[config.mk]
export PLATFORM = ihp-sg13g2
export DESIGN_NAME = alu_req_arbiter
export DESIGN_NICKNAME = d
export VERILOG_FILES = /design/src/rtl/alu_req_arbiter.sv
export SDC_FILE = /design/constraint.sdc
export NUM_CORES = 1
export LEC_CHECK = 0
export BUFFER_PORTS_ARGS = -buffer_cell sg13g2_buf_4
export CORE_UTILIZATION = 50
export CTS_CLUSTER_SIZE = 4
export DETAILED_ROUTE_END_ITERATION = 12
export PLACE_DENSITY = 0.89
export SLEW_MARGIN = 10
export SYNTH_ARGS = -nofsm -noshare
export SYNTH_HDL_FRONTEND = slang
export SYNTH_SLANG_ARGS = --single-unit
[constraint.sdc]
create_clock -name clk_i -period 4 [get_ports clk_i]
set_input_delay 0.2 -clock clk_i [delete_from_list [all_inputs] [get_ports clk_i]]
set_output_delay 0.2 -clock clk_i [all_outputs]
set_load 0.01 [all_outputs]
[src/rtl/alu_req_arbiter.sv]
// Round-robin arbiter that time-shares one ALU among NUM_REQ requesters and
// returns each result, tagged with the requester ID, over a response channel.
module alu_req_arbiter #(
    parameter int NUM_REQ = 4,
    parameter int DATA_W  = 32,
    parameter int OP_W    = 6,
    parameter int ALU_LAT = 1,
    localparam int ID_W   = $clog2(NUM_REQ)
) (
    input  logic                        clk_i,
    input  logic                        rst_ni,
    input  logic [NUM_REQ-1:0]          req_valid_i,
    output logic [NUM_REQ-1:0]          req_ready_o,
    input  logic [NUM_REQ*OP_W-1:0]     req_op_i,
    input  logic [NUM_REQ*DATA_W-1:0]   req_a_i,
    input  logic [NUM_REQ*DATA_W-1:0]   req_b_i,
    output logic [OP_W-1:0]             alu_op_o,
    output logic [DATA_W-1:0]           alu_a_o,
    output logic [DATA_W-1:0]           alu_b_o,
    input  logic [DATA_W-1:0]           alu_result_i,
    output logic                        rsp_valid_o,
    input  logic                        rsp_ready_i,
    output logic [ID_W-1:0]             rsp_id_o,
    output logic [DATA_W-1:0]           rsp_data_o,
    output logic                        rsp_err_o,
    output logic                        busy_o,
    output logic [1:0]                  dbg_state_o
);

    // Valid/ready: a transfer happens on a rising edge where valid and ready are
    // both high. A request may withdraw valid before acceptance but must hold its
    // payload while valid; the response holds id/data/err until it is taken.

    typedef enum logic [1:0] {
        IDLE = 2'd0,
        EXEC = 2'd1,
        RESP = 2'd2
    } state_t;

    localparam int                CNT_W     = (ALU_LAT > 1) ? $clog2(ALU_LAT) : 1;
    localparam logic [CNT_W-1:0]  EXEC_LAST = CNT_W'(ALU_LAT - 1);
    localparam logic [OP_W-1:0]   OP_MAX    = OP_W'(12);

    state_t             state_q, state_d;
    logic [ID_W-1:0]    rr_ptr_q;
    logic [ID_W-1:0]    grant_id;
    logic [ID_W-1:0]    scan_id;
    logic               grant_found;
    logic               accept;
    logic               op_legal;
    logic [OP_W-1:0]    grant_op;
    logic [CNT_W-1:0]   exec_cnt_q;
    logic [OP_W-1:0]    op_q;
    logic [DATA_W-1:0]  a_q;
    logic [DATA_W-1:0]  b_q;
    logic [DATA_W-1:0]  data_q;
    logic [ID_W-1:0]    id_q;
    logic               err_q;

    // First valid requester at or after rr_ptr, wrapping around.
    always_comb begin
        grant_found = 1'b0;
        grant_id    = '0;
        scan_id     = '0;
        for (int i = 0; i < NUM_REQ; i++) begin
            scan_id = ID_W'((int'(rr_ptr_q) + i) % NUM_REQ);
            if (!grant_found && req_valid_i[scan_id]) begin
                grant_found = 1'b1;
                grant_id    = scan_id;
            end
        end
    end

    assign grant_op = req_op_i[int'(grant_id)*OP_W +: OP_W];
    assign accept   = (state_q == IDLE) && grant_found;
    assign op_legal = (grant_op <= OP_MAX);

    always_comb begin
        req_ready_o = '0;
        if (accept && rst_ni) begin
            req_ready_o[grant_id] = 1'b1;
        end
    end

    always_ff @(posedge clk_i or negedge rst_ni) begin
        if (!rst_ni) begin
            state_q <= IDLE;
        end else begin
            state_q <= state_d;
        end
    end

    always_comb begin
        state_d = state_q;
        case (state_q)
            IDLE: if (accept) state_d = op_legal ? EXEC : RESP;
            EXEC: if (exec_cnt_q == EXEC_LAST) state_d = RESP;
            RESP: if (rsp_ready_i) state_d = IDLE;
            default: state_d = IDLE;
        endcase
    end

    always_ff @(posedge clk_i or negedge rst_ni) begin
        if (!rst_ni) begin
            rr_ptr_q   <= '0;
            exec_cnt_q <= '0;
            op_q       <= '0;
            a_q        <= '0;
            b_q        <= '0;
            id_q       <= '0;
            data_q     <= '0;
            err_q      <= 1'b0;
        end else begin
            if (accept) begin
                op_q       <= grant_op;
                a_q        <= req_a_i[int'(grant_id)*DATA_W +: DATA_W];
                b_q        <= req_b_i[int'(grant_id)*DATA_W +: DATA_W];
                id_q       <= grant_id;
                exec_cnt_q <= '0;
                err_q      <= !op_legal;
                if (!op_legal) data_q <= '0;
            end
            if (state_q == EXEC) begin
                exec_cnt_q <= exec_cnt_q + 1'b1;
                if (exec_cnt_q == EXEC_LAST) data_q <= alu_result_i;
            end
            // Pointer moves only after a response is taken, so a lone requester keeps winning.
            if (state_q == RESP && rsp_ready_i) begin
                rr_ptr_q <= (id_q == ID_W'(NUM_REQ - 1)) ? '0 : id_q + 1'b1;
            end
        end
    end

    assign alu_op_o    = op_q;
    assign alu_a_o     = a_q;
    assign alu_b_o     = b_q;
    assign rsp_valid_o = (state_q == RESP);
    assign rsp_id_o    = id_q;
    assign rsp_data_o  = data_q;
    assign rsp_err_o   = err_q;
    assign busy_o      = (state_q != IDLE);
    assign dbg_state_o = state_q;

endmodule

======== After elaboration in Yosys (flattened, before gate mapping) ========
Index checks and enable logic that the tools add are counted.
operators by class
  add/subtract/negate cells ............... 5
  multiply operators ...................... 1
  magnitude comparators ................... 7
  eq/ne operators ......................... 6
  shift-type cells ........................ 3
  multiplexer cells ....................... 31
  reduce and logical (&&, ||, !) cells .... 15
operators with widths
  operator             count
  $shiftx 128x8->32    2
  $mux 32              4
  $shiftx 24x6->6      1
  $mux 2               9
  $lt 2x3->1 const B   5
  $mux 1               11
  $bmux 1 s2           4
  $logic_and 1x1->1    7
  $le 6x4->1 const B   1
  $pmux 2 s3           1
  $add 2x1->2 const B  2
  $add 2x2->2 const B  2
  $eq 2x2->1 const B   2
  $logic_not 1->1      4
  $mul 2x2->4 const B  1
  $mux 4               1
  $ne 2x2->1 const B   2
  $reduce_bool 2->1    2
  $reduce_and 3->1     1
  $demux 1 s2          1
  $eq 2x1->1 const B   1
  $ge 2x1->1 const B   1
  $logic_not 2->1      1
  $ne 2x1->1 const B   1
  $add 1x1->1 const B  1
storage, ports and cells
  register bits ........................... 110
  word-level logic and storage cells ...... 77

======== Depth between registers and ports, before layout ========
Gate-level depths: netlist (run 1).
  depth in word-level cells ............... 19
  gate-level depth with buffers ........... 12
  mapped depth without buffers ............ 7

======== Worst setup path after synthesis (run 1) ========
Ideal clock, no wire load.
  kind .................................... input -> register
  start point ............................. input req_valid_i[3]
  end point ............................... register data_q[10], in the netlist rsp_data_o[10]
  setup time .............................. 0.119 ns
  data arrival time ....................... 1.541 ns
  data required time ...................... 3.881 ns
  setup slack ............................. 2.341 ns
  stages on the path ...................... 12
  cell sequence ........................... buf_8 or2_1 buf_8 nand3_1 nor2_2 buf_8 mux4_1 a221oi_1 o21ai_1 buf_8 buf_16 a21o_1
between the ends
  word-level cells in the longest chain between the ends .. 19
ends and longest elaborated chain
  element                       RTL line  source
  start, declared               12        input logic [NUM_REQ-1:0] req_valid_i,
  $bmux 1 s2                    67        if (!grant_found && req_valid_i[scan_id]) begin
  $mux 1 (not written as such)  67
  $mux 1                        67
  $logic_not 1->1               67
  $logic_and 1x1->1             67
  $mux 1                        67
  $logic_not 1->1               67
  $logic_and 1x1->1             67
  [3 not listed]                --
  $mux 2                        67
  $mul 2x2->4                   74        assign grant_op = req_op_i[int'(grant_id)*OP_W +: OP_W];
  $shiftx 24x6->6               74
  $le 6x4->1                    76        assign op_legal = (grant_op <= OP_MAX);
  $mux 32                       121       if (!op_legal) data_q <= '0;
  $mux 32 (*)                   114       if (accept) begin
  $mux 32                       125       if (exec_cnt_q == EXEC_LAST) data_q <= alu_result_i;
  $mux 32 (*)                   123       if (state_q == EXEC) begin
  end signal, assigned          125
  end, declared                 56        logic [DATA_W-1:0] data_q;
Mark *: on every way between the ends. The rest lies on a longest branch, timed or not. The select of a mux whose other input is x is not followed.
A chain may end at the register's enable or synchronous reset.

======== Worst setup path after layout (run 1) ========
  start point ............................. register rr_ptr_q[1]
  end point ............................... register data_q[4], in the netlist rsp_data_o[4]
between the ends
  word-level cells in the longest chain between the ends .. 19
ends and longest elaborated chain
  element                                                               RTL line  source
  start, declared                                                       45        logic [ID_W-1:0] rr_ptr_q;
  start signal, assigned                                                129       rr_ptr_q <= (id_q == ID_W'(NUM_REQ - 1)) ? '0 : id_q + 1'b1;
  parallel branches: the longest is 16 deep, another holds $mul 2x2->4  --
  $mux 32 (*)                                                           114
  $mux 32                                                               125
  $mux 32 (*)                                                           123
Mark *: on every way between the ends. The select of a mux whose other input is x is not followed.

==> flow_summary.toml, run 1 <==
[clock_tree]
clk_pin_slew_ns = 0.03
cts_sinks = 110
postCtsHoldBufs = 0
cts_root_buf = "buf_8"
tritoncts = "done"
clock_latency_ns = 0.29
cts_htree_levels = 4
postCtsSetupBuffers = 0
cts_resized = 0
clockBufferDepth = 2
numCtsBuffers = 17

[outcome]
status = "complete, but fails checks"
violations = "fanout limit"

[placement]
place_inst = 1226
place_area_um2 = 18000
post-place-ws_ns = 1.31
gp_congestion = 0.664
dp_hpwl_mm = 37.1
portBuffers = 431

[global_route]
grt_pass1_wl_mm = 62.0
grt_remaining_overflow = 0
grt_antenna_before_repair = 0
grt_pass1_vias = 7664
track_usage = 0.160
grt_max_degree = 17

[floorplan]
core_um2 = 23100
die_w_um = 188
start_util = 0.507
rows = 40
die_height_um = 188
die-area_um2 = 35300
taps = 0
io_pins = 432

[logic_synthesis]
yosysTopAreaCell = "dfrbpq_1"
syn-num-nets = 1080
syn_inst = 761
synth_cell_types = 29
synth_top_area_frac = 0.461
yosysWarnings = 1
syn_area_um2 = 11700
synth_area_per_cell_um2 = 15.4
synth.area.top_cells = "dfrbpq_1 (46%), a21oi_1 (10%), nand2_1 (8.8%)"
synthFlopType = "dfrbpq_1"
synth-seq-area-share = 0.461
ys_ff_latch = 110

[layout]
n_antenna_cell = 0
drive_above_1_share = 0.363
postLayoutCoreUtil = 0.812
fin_nets = 1564
instances_no_fill = 1245
final_cell_area_um2 = 18700
syn_to_final_growth_pct = 60.2

[drt]
vias = 7621
wl_per_cell_um = 34.5
wl_metal2_mm = 21.8
top_layer_used = "Metal5"
drt-initial-drc-count = 583
drtAntennaViolNets = 0
viasPerCell = 6.12
wirelength_mm = 43.0
route.metal3.wl_mm = 18.8
metal4_length_mm = 2.29
drc_errors = 0
drt_first_pass_iters = 4

[critical_path]
reg2reg_from = "rr_ptr_q[1]"
worst_ep_arrival_time_ns = 2.92
crit_type = "reg -> reg"
crit_path_end_kind = "flop"
crit_path_start_kind = "flop"
crit_start = "rr_ptr_q[1]"
worstPathRequired_ns = 4.17
path_max_fanout = 8

[timing]
maxSlewViolCount = 0
min_period_ns = 2.75
tns_ns = 0
rsz0062_at_grt = "no"
timing.final.crit_share = 0.687
fin_worst_skew_ns = 0.00388
max-slew-margin-rel = 0.838
setup_violations = 0
fin_ws_ns = 1.25
fmaxAchievable_mhz = 364
drv_fanout = 1
worstMarginPinSlew_ns = 0.406
hold_viol_final = 0

[pwr]
power_density_nw_per_um2 = 308
vdd_drop_max_mv = 10.0
p_leak_nw = 462

[job]
drv_cap = 0

[min_path]
hold_class = "in -> async"
-- cells in the mapped netlist (3+ instances only) --
cell type and instances:
nand2b_1 6, buf_8 6, and3_1 3, buf_1 60
a21oi_1 130, dfrbpq_1 110, nand2_1 141, nor2_1 67
or2_1 4, inv_1 14, o21ai_1 13, a21o_1 39
nand3_1 4, buf_16 3, nor2b_1 41, a221oi_1 65
mux2_1 6, mux4_1 5, and2_1 32
-- routing by layer --
layer	track usage	vias up
Metal5	0.00147	-
Metal4	0.00817	6
Metal3	0.244	333
Metal2	0.403	3564
Metal1	-	3718
-- through the flow --
step	power [W]	hold WS, ns
2_1_floorplan	0.00365	0.274
3_3_place_gp	0.00475	0.287
3_5_place_dp	0.00484	0.280
4_1_cts	0.00577	0.0825
5_1_grt	0.00605	0.0789
6_report	0.00578	0.103
-- area by class of cell --
cell class / count / area, um2
sequential: 110 / 5390
inverter: 14 / 76.2
fill: 907 / 4350
multi-input combinational: 566 / 5490
clock inverter: 2 / 10.9
clock buffer: 17 / 749
timing repair buffer: 536 / 7020
-- where the power goes --
group	total [W]	switching (W)	internal, W
sequential	0.00244	0.000212	0.00223
combinational	0.00242	0.00124	0.00118
clock	0.000912	0.000312	0.000600
total	0.00578	0.00177	0.00401
-- flip-flops by register name, indices dropped and copies added (netlist names) --
register     count
exec_cnt_q       1
alu_b_o         32
alu_op_o         6
rsp_data_o      32
rsp_id_o         2
alu_a_o         32
rr_ptr_q         2
dbg_state_o      2
rsp_err_o        1
-- worst paths after layout --
kind                                   to  depth (start not counted)  slack [ns]
max                         rsp_data_o[4]                         13        1.25
min                        rsp_data_o[27]                          1        0.10
max reg2reg                 rsp_data_o[4]                         13        1.25
min reg2reg                   alu_op_o[1]                          2        0.30
max in group asynchronous     alu_a_o[27]                          5        2.89
min in group clk_i         rsp_data_o[15]                          3        0.13
-- cell families (layout without fill, tap and decap cells) --
| logic type | after synthesis | in the layout | share of synthesized area |
|---|---|---|---|
| flops | 110 | 110 | 0.461 |
| simple gates | 305 | 305 | 0.207 |
| mux | 11 | 11 | 0.0256 |
| buf+inv | 85 | 569 | 0.0695 |
| xor+xnor | 1 | 1 | 0.00124 |
| compound gates | 249 | 249 | 0.236 |
-- critical path, stage by stage, from the launching register on --
cell and delay (ns):
dfrbpq_1 0.21, buf_1 0.14, nor2b_1 0.19, nand2_1 0.10, nand3_1 0.06, buf_1 0.19
buf_1 0.29, mux4_1 0.32, a221oi_1 0.24, o21ai_1 0.27, buf_1 0.20, buf_1 0.14
buf_1 0.15, a21o_1 0.13
-- placed cells by master, fill, tap and decap left out, drive strengths merged --
cell    Yosys  layout
buf        71     553
nand2     141     141
a21oi     131     131
dfrbpq    110     110
nor2       68      68
a221oi     65      65
nor2b      41      41
a21o       39      39
and2       32      32
inv        14      16
o21ai      13      13
nand2b      6       6
mux2        6       6
mux4        5       5
or2         5       5
nand3       4       4
and3        4       4
nand3b      2       2
nor3        2       2
a22oi       1       1
xnor2       1       1
Note: power is estimated with default switching activity, not from simulation.
==> run 2, diff against run 1 <==
--- a/config.mk
+++ b/config.mk
@@ -5,11 +5,12 @@
 export SDC_FILE = /design/constraint.sdc
 export NUM_CORES = 1
 export LEC_CHECK = 0
+export ABC_AREA = 1
 export BUFFER_PORTS_ARGS = -buffer_cell sg13g2_buf_4
-export CORE_UTILIZATION = 50
+export CORE_UTILIZATION = 46
 export CTS_CLUSTER_SIZE = 4
 export DETAILED_ROUTE_END_ITERATION = 12
-export PLACE_DENSITY = 0.89
+export PLACE_DENSITY = 0.83
 export SLEW_MARGIN = 10
 export SYNTH_ARGS = -nofsm -noshare
 export SYNTH_HDL_FRONTEND = slang
==> constraint.sdc (replaced) <==
create_clock -name clk_i -period 2.6 [get_ports clk_i]
set_input_delay 0.13 -clock clk_i [delete_from_list [all_inputs] [get_ports clk_i]]
set_output_delay 0.13 -clock clk_i [all_outputs]
set_load 0.01 [all_outputs]
==> run 2 against run 1 <==
Against the previous run:
- the run still ends with fanout limit unresolved
- die area is 4.1% higher
- hold slack worse by 0.079 ns
- non-clock buffer count is 25 higher
- cell count is 4.1% higher
- clock skew is 0.00097 ns lower
- register-to-register slack worse by 0.97 ns
- first-iteration DRC count is 6.5% lower
- flip-flop and latch count stayed put
- fmax is 19% higher
- routed wire length is 1.4% higher
- highest routed layer unchanged
==> flow_summary.toml, run 2 <==
[layout]
n_antenna_cell = 0
multi_input_area_um2 = 4980
final_common_cell = "buf_4"
syn_to_final_growth_pct = 68.5
final_cell_area_um2 = 19000
mostFrequentLayoutCells = "buf_4 (431), nand2_1 (148), dfrbpq_1 (110), nor2b_1 (101), buf_1 (98)"
seq_area_um2 = 5390
fin_nets = 1615
drive_above_1_share = 0.360
fillers = 995
instances_no_fill = 1296

[clock_tree]
cts_htree_levels = 4
cts_root_buf = "buf_8"
cts_resized = 0
postCtsSetupBuffers = 0
numCtsBuffers = 17
cts_sinks = 110
postCtsHoldBufs = 28
tritoncts = "done"
clk_pin_slew_ns = 0.03
clockBufferDepth = 2
clock_latency_ns = 0.30

[timing]
fin_worst_skew_ns = 0.00290
max-slew-margin-rel = 0.890
drv_fanout = 1
fin_ws_ns = 0.285
worstMarginPinSlew_ns = 0.276
rsz0062_at_grt = "no"
setup_violations = 0
fmaxAchievable_mhz = 432
min_period_ns = 2.31
tns_ns = 0
maxSlewViolCount = 0
hold_viol_final = 0
timing.final.crit_share = 0.890

[placement]
gp_congestion = 0.647
dp_hpwl_mm = 36.8
portBuffers = 431
post-place-ws_ns = 0.354
place_inst = 1248
place_area_um2 = 17800

[logic_synthesis]
syn-num-nets = 1091
synth.area.top_cells = "dfrbpq_1 (48%), nand2_1 (9.5%), a221oi_1 (8.2%)"
ys_ff_latch = 110
yosysWarnings = 1
synth_area_per_cell_um2 = 14.6
yosysTopAreaCell = "dfrbpq_1"
synth_cell_types = 24
synth_top_area_frac = 0.477
syn_area_um2 = 11300
yosysMostFrequentCell = "nand2_1"
syn_inst = 772
synth_common_cells = "nand2_1 (148), dfrbpq_1 (110), nor2b_1 (101)"
synthFlopType = "dfrbpq_1"
synth-seq-area-share = 0.477

[critical_path]
crit_path_end = "rsp_data_o[25]"
reg2reg_from = "rr_ptr_q[0]"
worst_ep_arrival_time_ns = 2.49
path_max_fanout = 8
reg2reg_slack_ns = 0.29
crit_start = "rr_ptr_q[0]"
crit_type = "reg -> reg"
r2r_cells = 22
worstPathRequired_ns = 2.78
r2r_end = "rsp_data_o[25]"
crit_path_start_kind = "flop"
crit_path_end_kind = "flop"

[outcome]
violations = "fanout limit"
status = "complete, but fails checks"

[global_route]
grt_antenna_before_repair = 0
grt_max_degree = 17
grt_pass1_vias = 7716
grt_pass1_wl_mm = 61.7
grt_remaining_overflow = 0
track_usage = 0.154

[drt]
wirelength_mm = 43.6
viasPerCell = 6.00
drc_errors = 0
vias = 7780
wl_per_cell_um = 33.6
drtAntennaViolNets = 0
drt_first_pass_iters = 5
drt-initial-drc-count = 545

[floorplan]
io_pins = 432
die_w_um = 192
die_height_um = 192
die-area_um2 = 36800
start_util = 0.467
rows = 41
core_um2 = 24200
taps = 0

[min_path]
hold_class = "in -> reg"

[job]
drv_cap = 0
[run 2: area by class of cell]
type,count,area share
clock buffer,17,0.0394
multi-input combinational,524,0.261
clock inverter,2,0.000572
sequential,110,0.283
inverter,82,0.0235
timing repair buffer,561,0.392
[run 2: per-layer routing]
layer / GRT usage / vias up / wire, um
Metal1: - / 3787 / -
Metal5: 0 / - / 1
Metal2: 0.399 / 3702 / 23300
Metal3: 0.226 / 289 / 17900
Metal4: 0.0126 / 2 / 2350
[run 2: worst min path at each step]
| stage | startpoint | end | slack [ns] | cells past startpoint |
|---|---|---|---|---|
| floorplan | rst_ni | alu_a_o[0] | 0.23 | 0 |
| CTS | alu_result_i[6] | rsp_data_o[6] | 0.0003 | 3 |
| detailed placement | alu_a_o[5] | alu_a_o[5] | 0.29 | 2 |
| global placement | alu_a_o[13] | alu_a_o[13] | 0.29 | 2 |
| finish | alu_result_i[23] | rsp_data_o[23] | 0.02 | 3 |
| global route | alu_result_i[23] | rsp_data_o[23] | 0.007 | 3 |
[run 2: metrics by stage]
step | util | hold WS [ns]
floorplan | - | 0.227
global placement | 0.737 | 0.287
detailed placement | 0.737 | 0.292
CTS | 0.787 | 0.000311
global route | 0.788 | 0.00653
finish | 0.788 | 0.0242
[run 2: logic make-up after synthesis]
group,share of synthesized area
AO/OA/AOI/OAI,0.208
XOR/XNOR,0.00386
buffers and inverters,0.0826
flip-flops,0.477
multiplexers,0.00321
AND/OR/NAND/NOR,0.225
[run 2: worst max-delay path, stage by stage, from the launching register on]
cell and delay, ns:
dfrbpq_1 0.27, inv_2 0.11, nand2_1 0.05, nand2_1 0.08
nand2_1 0.08, nand2_1 0.09, nor2_2 0.07, nand2_1 0.05
nand2_1 0.05, nand2_2 0.07, buf_1 0.15, nor2_2 0.18
buf_2 0.18, nand2_1 0.07, nand2_1 0.04, nor2_1 0.06
nor2_2 0.07, nand2_2 0.07, nand2_2 0.05, nand2_2 0.11
buf_1 0.18, nand2_1 0.08, nand2_1 0.06
Power of run 2 is not shown: default switching activity piles up to over one toggle a cycle in this logic, so the estimate is an artifact.
==> run 3, diff against run 2 <==
--- a/config.mk
+++ b/config.mk
@@ -7,6 +7,7 @@
 export LEC_CHECK = 0
 export ABC_AREA = 1
 export BUFFER_PORTS_ARGS = -buffer_cell sg13g2_buf_4
+export CORE_MARGIN = 20
 export CORE_UTILIZATION = 46
 export CTS_CLUSTER_SIZE = 4
 export DETAILED_ROUTE_END_ITERATION = 12
==> run 3 against run 2 <==
Against the previous run:
- the run still ends with fanout limit unresolved
- first-iteration DRC count grew 4.0%
- critical path depth shrank 6
- largest cell class unchanged
- critical path type unchanged
- flip-flop and latch count is the same
==> flow_summary.toml, run 3 (synthesis results as in run 2) <==
[outcome]
status = "complete, but fails checks"
violations = "fanout limit"

[drt]
drc_errors = 0
vias = 7688
drt_first_pass_iters = 4
drtAntennaViolNets = 0
wl_per_cell_um = 34.2
drt-initial-drc-count = 567
wirelength_mm = 43.9
viasPerCell = 5.98

[min_path]
min_path_cells = 3
hold_class = "in -> reg"
hp-start = "alu_result_i[16]"

[timing]
hold_viol_final = 0
timing.final.crit_share = 0.886
max-slew-margin-rel = 0.888
fin_worst_skew_ns = 0.00399
fmaxAchievable_mhz = 434
tns_ns = 0
min_period_ns = 2.30
rsz0062_at_grt = "no"
setup_violations = 0
worstMarginPinSlew_ns = 0.282
drv_fanout = 1
maxSlewViolCount = 0

[clock_tree]
numCtsBuffers = 17
clk_pin_slew_ns = 0.03
cts_htree_levels = 4
clock_latency_ns = 0.29
cts_root_buf = "buf_8"
postCtsSetupBuffers = 0
clockBufferDepth = 2
cts_sinks = 110
tritoncts = "done"

[critical_path]
crit_start = "rr_ptr_q[0]"
crit_path_end_kind = "flop"
crit_family = "buffers and inverters"
reg2reg_from = "rr_ptr_q[0]"
path_buf_inv = 5
crit_type = "reg -> reg"
slowest_stage = "buf_1"
crit_path_start_kind = "flop"
r2r_cells = 16
worst_ep_arrival_time_ns = 2.46
worst_path_most_repeated_cell = "buf_1"
worstPathRequired_ns = 2.76
path_cells = "buf_1 > nor2_2 > nor2_1 > nand2_1 > nand2_1 > nor2_1 > nand2_1 > nand2_2 > buf_1 > nand2_1 > buf_1 > buf_1 > buf_1 > nor2b_1 > a221oi_1 > a22oi_1"
path_max_fanout = 8
path_depth = 16
slowest_delay_ns = 0.29

[floorplan]
core_um2 = 23700
rows = 40
die_w_um = 197
taps = 0
die_height_um = 197
start_util = 0.478
die-area_um2 = 38700
io_pins = 432

[layout]
mostFrequentLayoutCells = "buf_4 (431), nand2_1 (148), dfrbpq_1 (110), nor2b_1 (101), buf_1 (96)"
fillers = 974
final_common_cell = "buf_4"
n_antenna_cell = 0
drive_above_1_share = 0.362
fin_nets = 1604
syn_to_final_growth_pct = 67.2
seq_area_um2 = 5390
multi_input_area_um2 = 4980

[global_route]
track_usage = 0.148
grt_antenna_before_repair = 0
grt_pass1_wl_mm = 62.6
grt_remaining_overflow = 0
grt_max_degree = 17
grt_pass1_vias = 7697

[placement]
portBuffers = 431
gp_congestion = 0.652
dp_hpwl_mm = 37.4

[job]
drv_cap = 0
run 3: cell type report:
cell class | count | area share
Clock inverter | 2 | 0.000576
Clock buffer | 17 | 0.0397
Sequential cell | 110 | 0.285
Inverter | 82 | 0.0237
Timing Repair Buffer | 550 | 0.387
Multi-Input combinational cell | 524 | 0.263
run 3: per-stage QoR:
| step | instances | hold slack, ns | util | setup slack, ns | area, um2 |
|---|---|---|---|---|---|
| 2_1_floorplan | 772 | 0.227 | - | 0.990 | 11300 |
| 3_3_place_gp | 1244 | 0.288 | 0.751 | 0.369 | 17800 |
| 3_5_place_dp | 1244 | 0.290 | 0.751 | 0.276 | 17800 |
| 4_1_cts | 1285 | 0.000733 | 0.799 | 0.265 | 18900 |
| 5_1_grt | 1285 | 0.00101 | 0.799 | 0.00992 | 18900 |
| 6_report | 1285 | 0.0135 | 0.799 | 0.296 | 18900 |
run 3: metal layers:
| metal | up-vias | wire length [um] | part of all wire | GRT usage |
|---|---|---|---|---|
| Metal1 | 3763 | - | - | - |
| Metal2 | 3613 | 23100 | 0.53 | 0.388 |
| Metal3 | 312 | 18400 | 0.42 | 0.217 |
| Metal4 | 0 | 2370 | 0.054 | 0.00663 |
| Metal5 | - | 0 | 0 | 0 |
run 3: final timing paths:
path / to / slack [ns]
worst max-delay path: alu_b_o[6] / 0.30
worst min-delay path: rsp_data_o[16] / 0.01
worst max register to register: alu_b_o[6] / 0.30
worst min register to register: alu_b_o[12] / 0.30
max in group asynchronous: alu_op_o[5] / 1.73
min in group asynchronous: rsp_id_o[1] / 0.04
run 3: what timing repair did:
| action | in CTS | in global routing |
|---|---|---|
| hold buffers | 22 | 0 |
| endpoints found under the setup margin | 0 | 8 |
| gates resized for setup | 0 | 1 |
| endpoints found under the hold margin | 22 | 0 |
run 3: worst register-to-register path, stage by stage, from the launching register on:
cell      delay [ns]
dfrbpq_1        0.24
buf_1           0.17
nor2_2          0.08
nor2_1          0.10
nand2_1         0.09
nand2_1         0.07
nor2_1          0.04
nand2_1         0.05
nand2_2         0.12
buf_1           0.13
nand2_1         0.06
buf_1           0.18
buf_1           0.29
buf_1           0.24
nor2b_1         0.07
a221oi_1        0.16
a22oi_1         0.09
Power of run 3 is left out for the same reason.
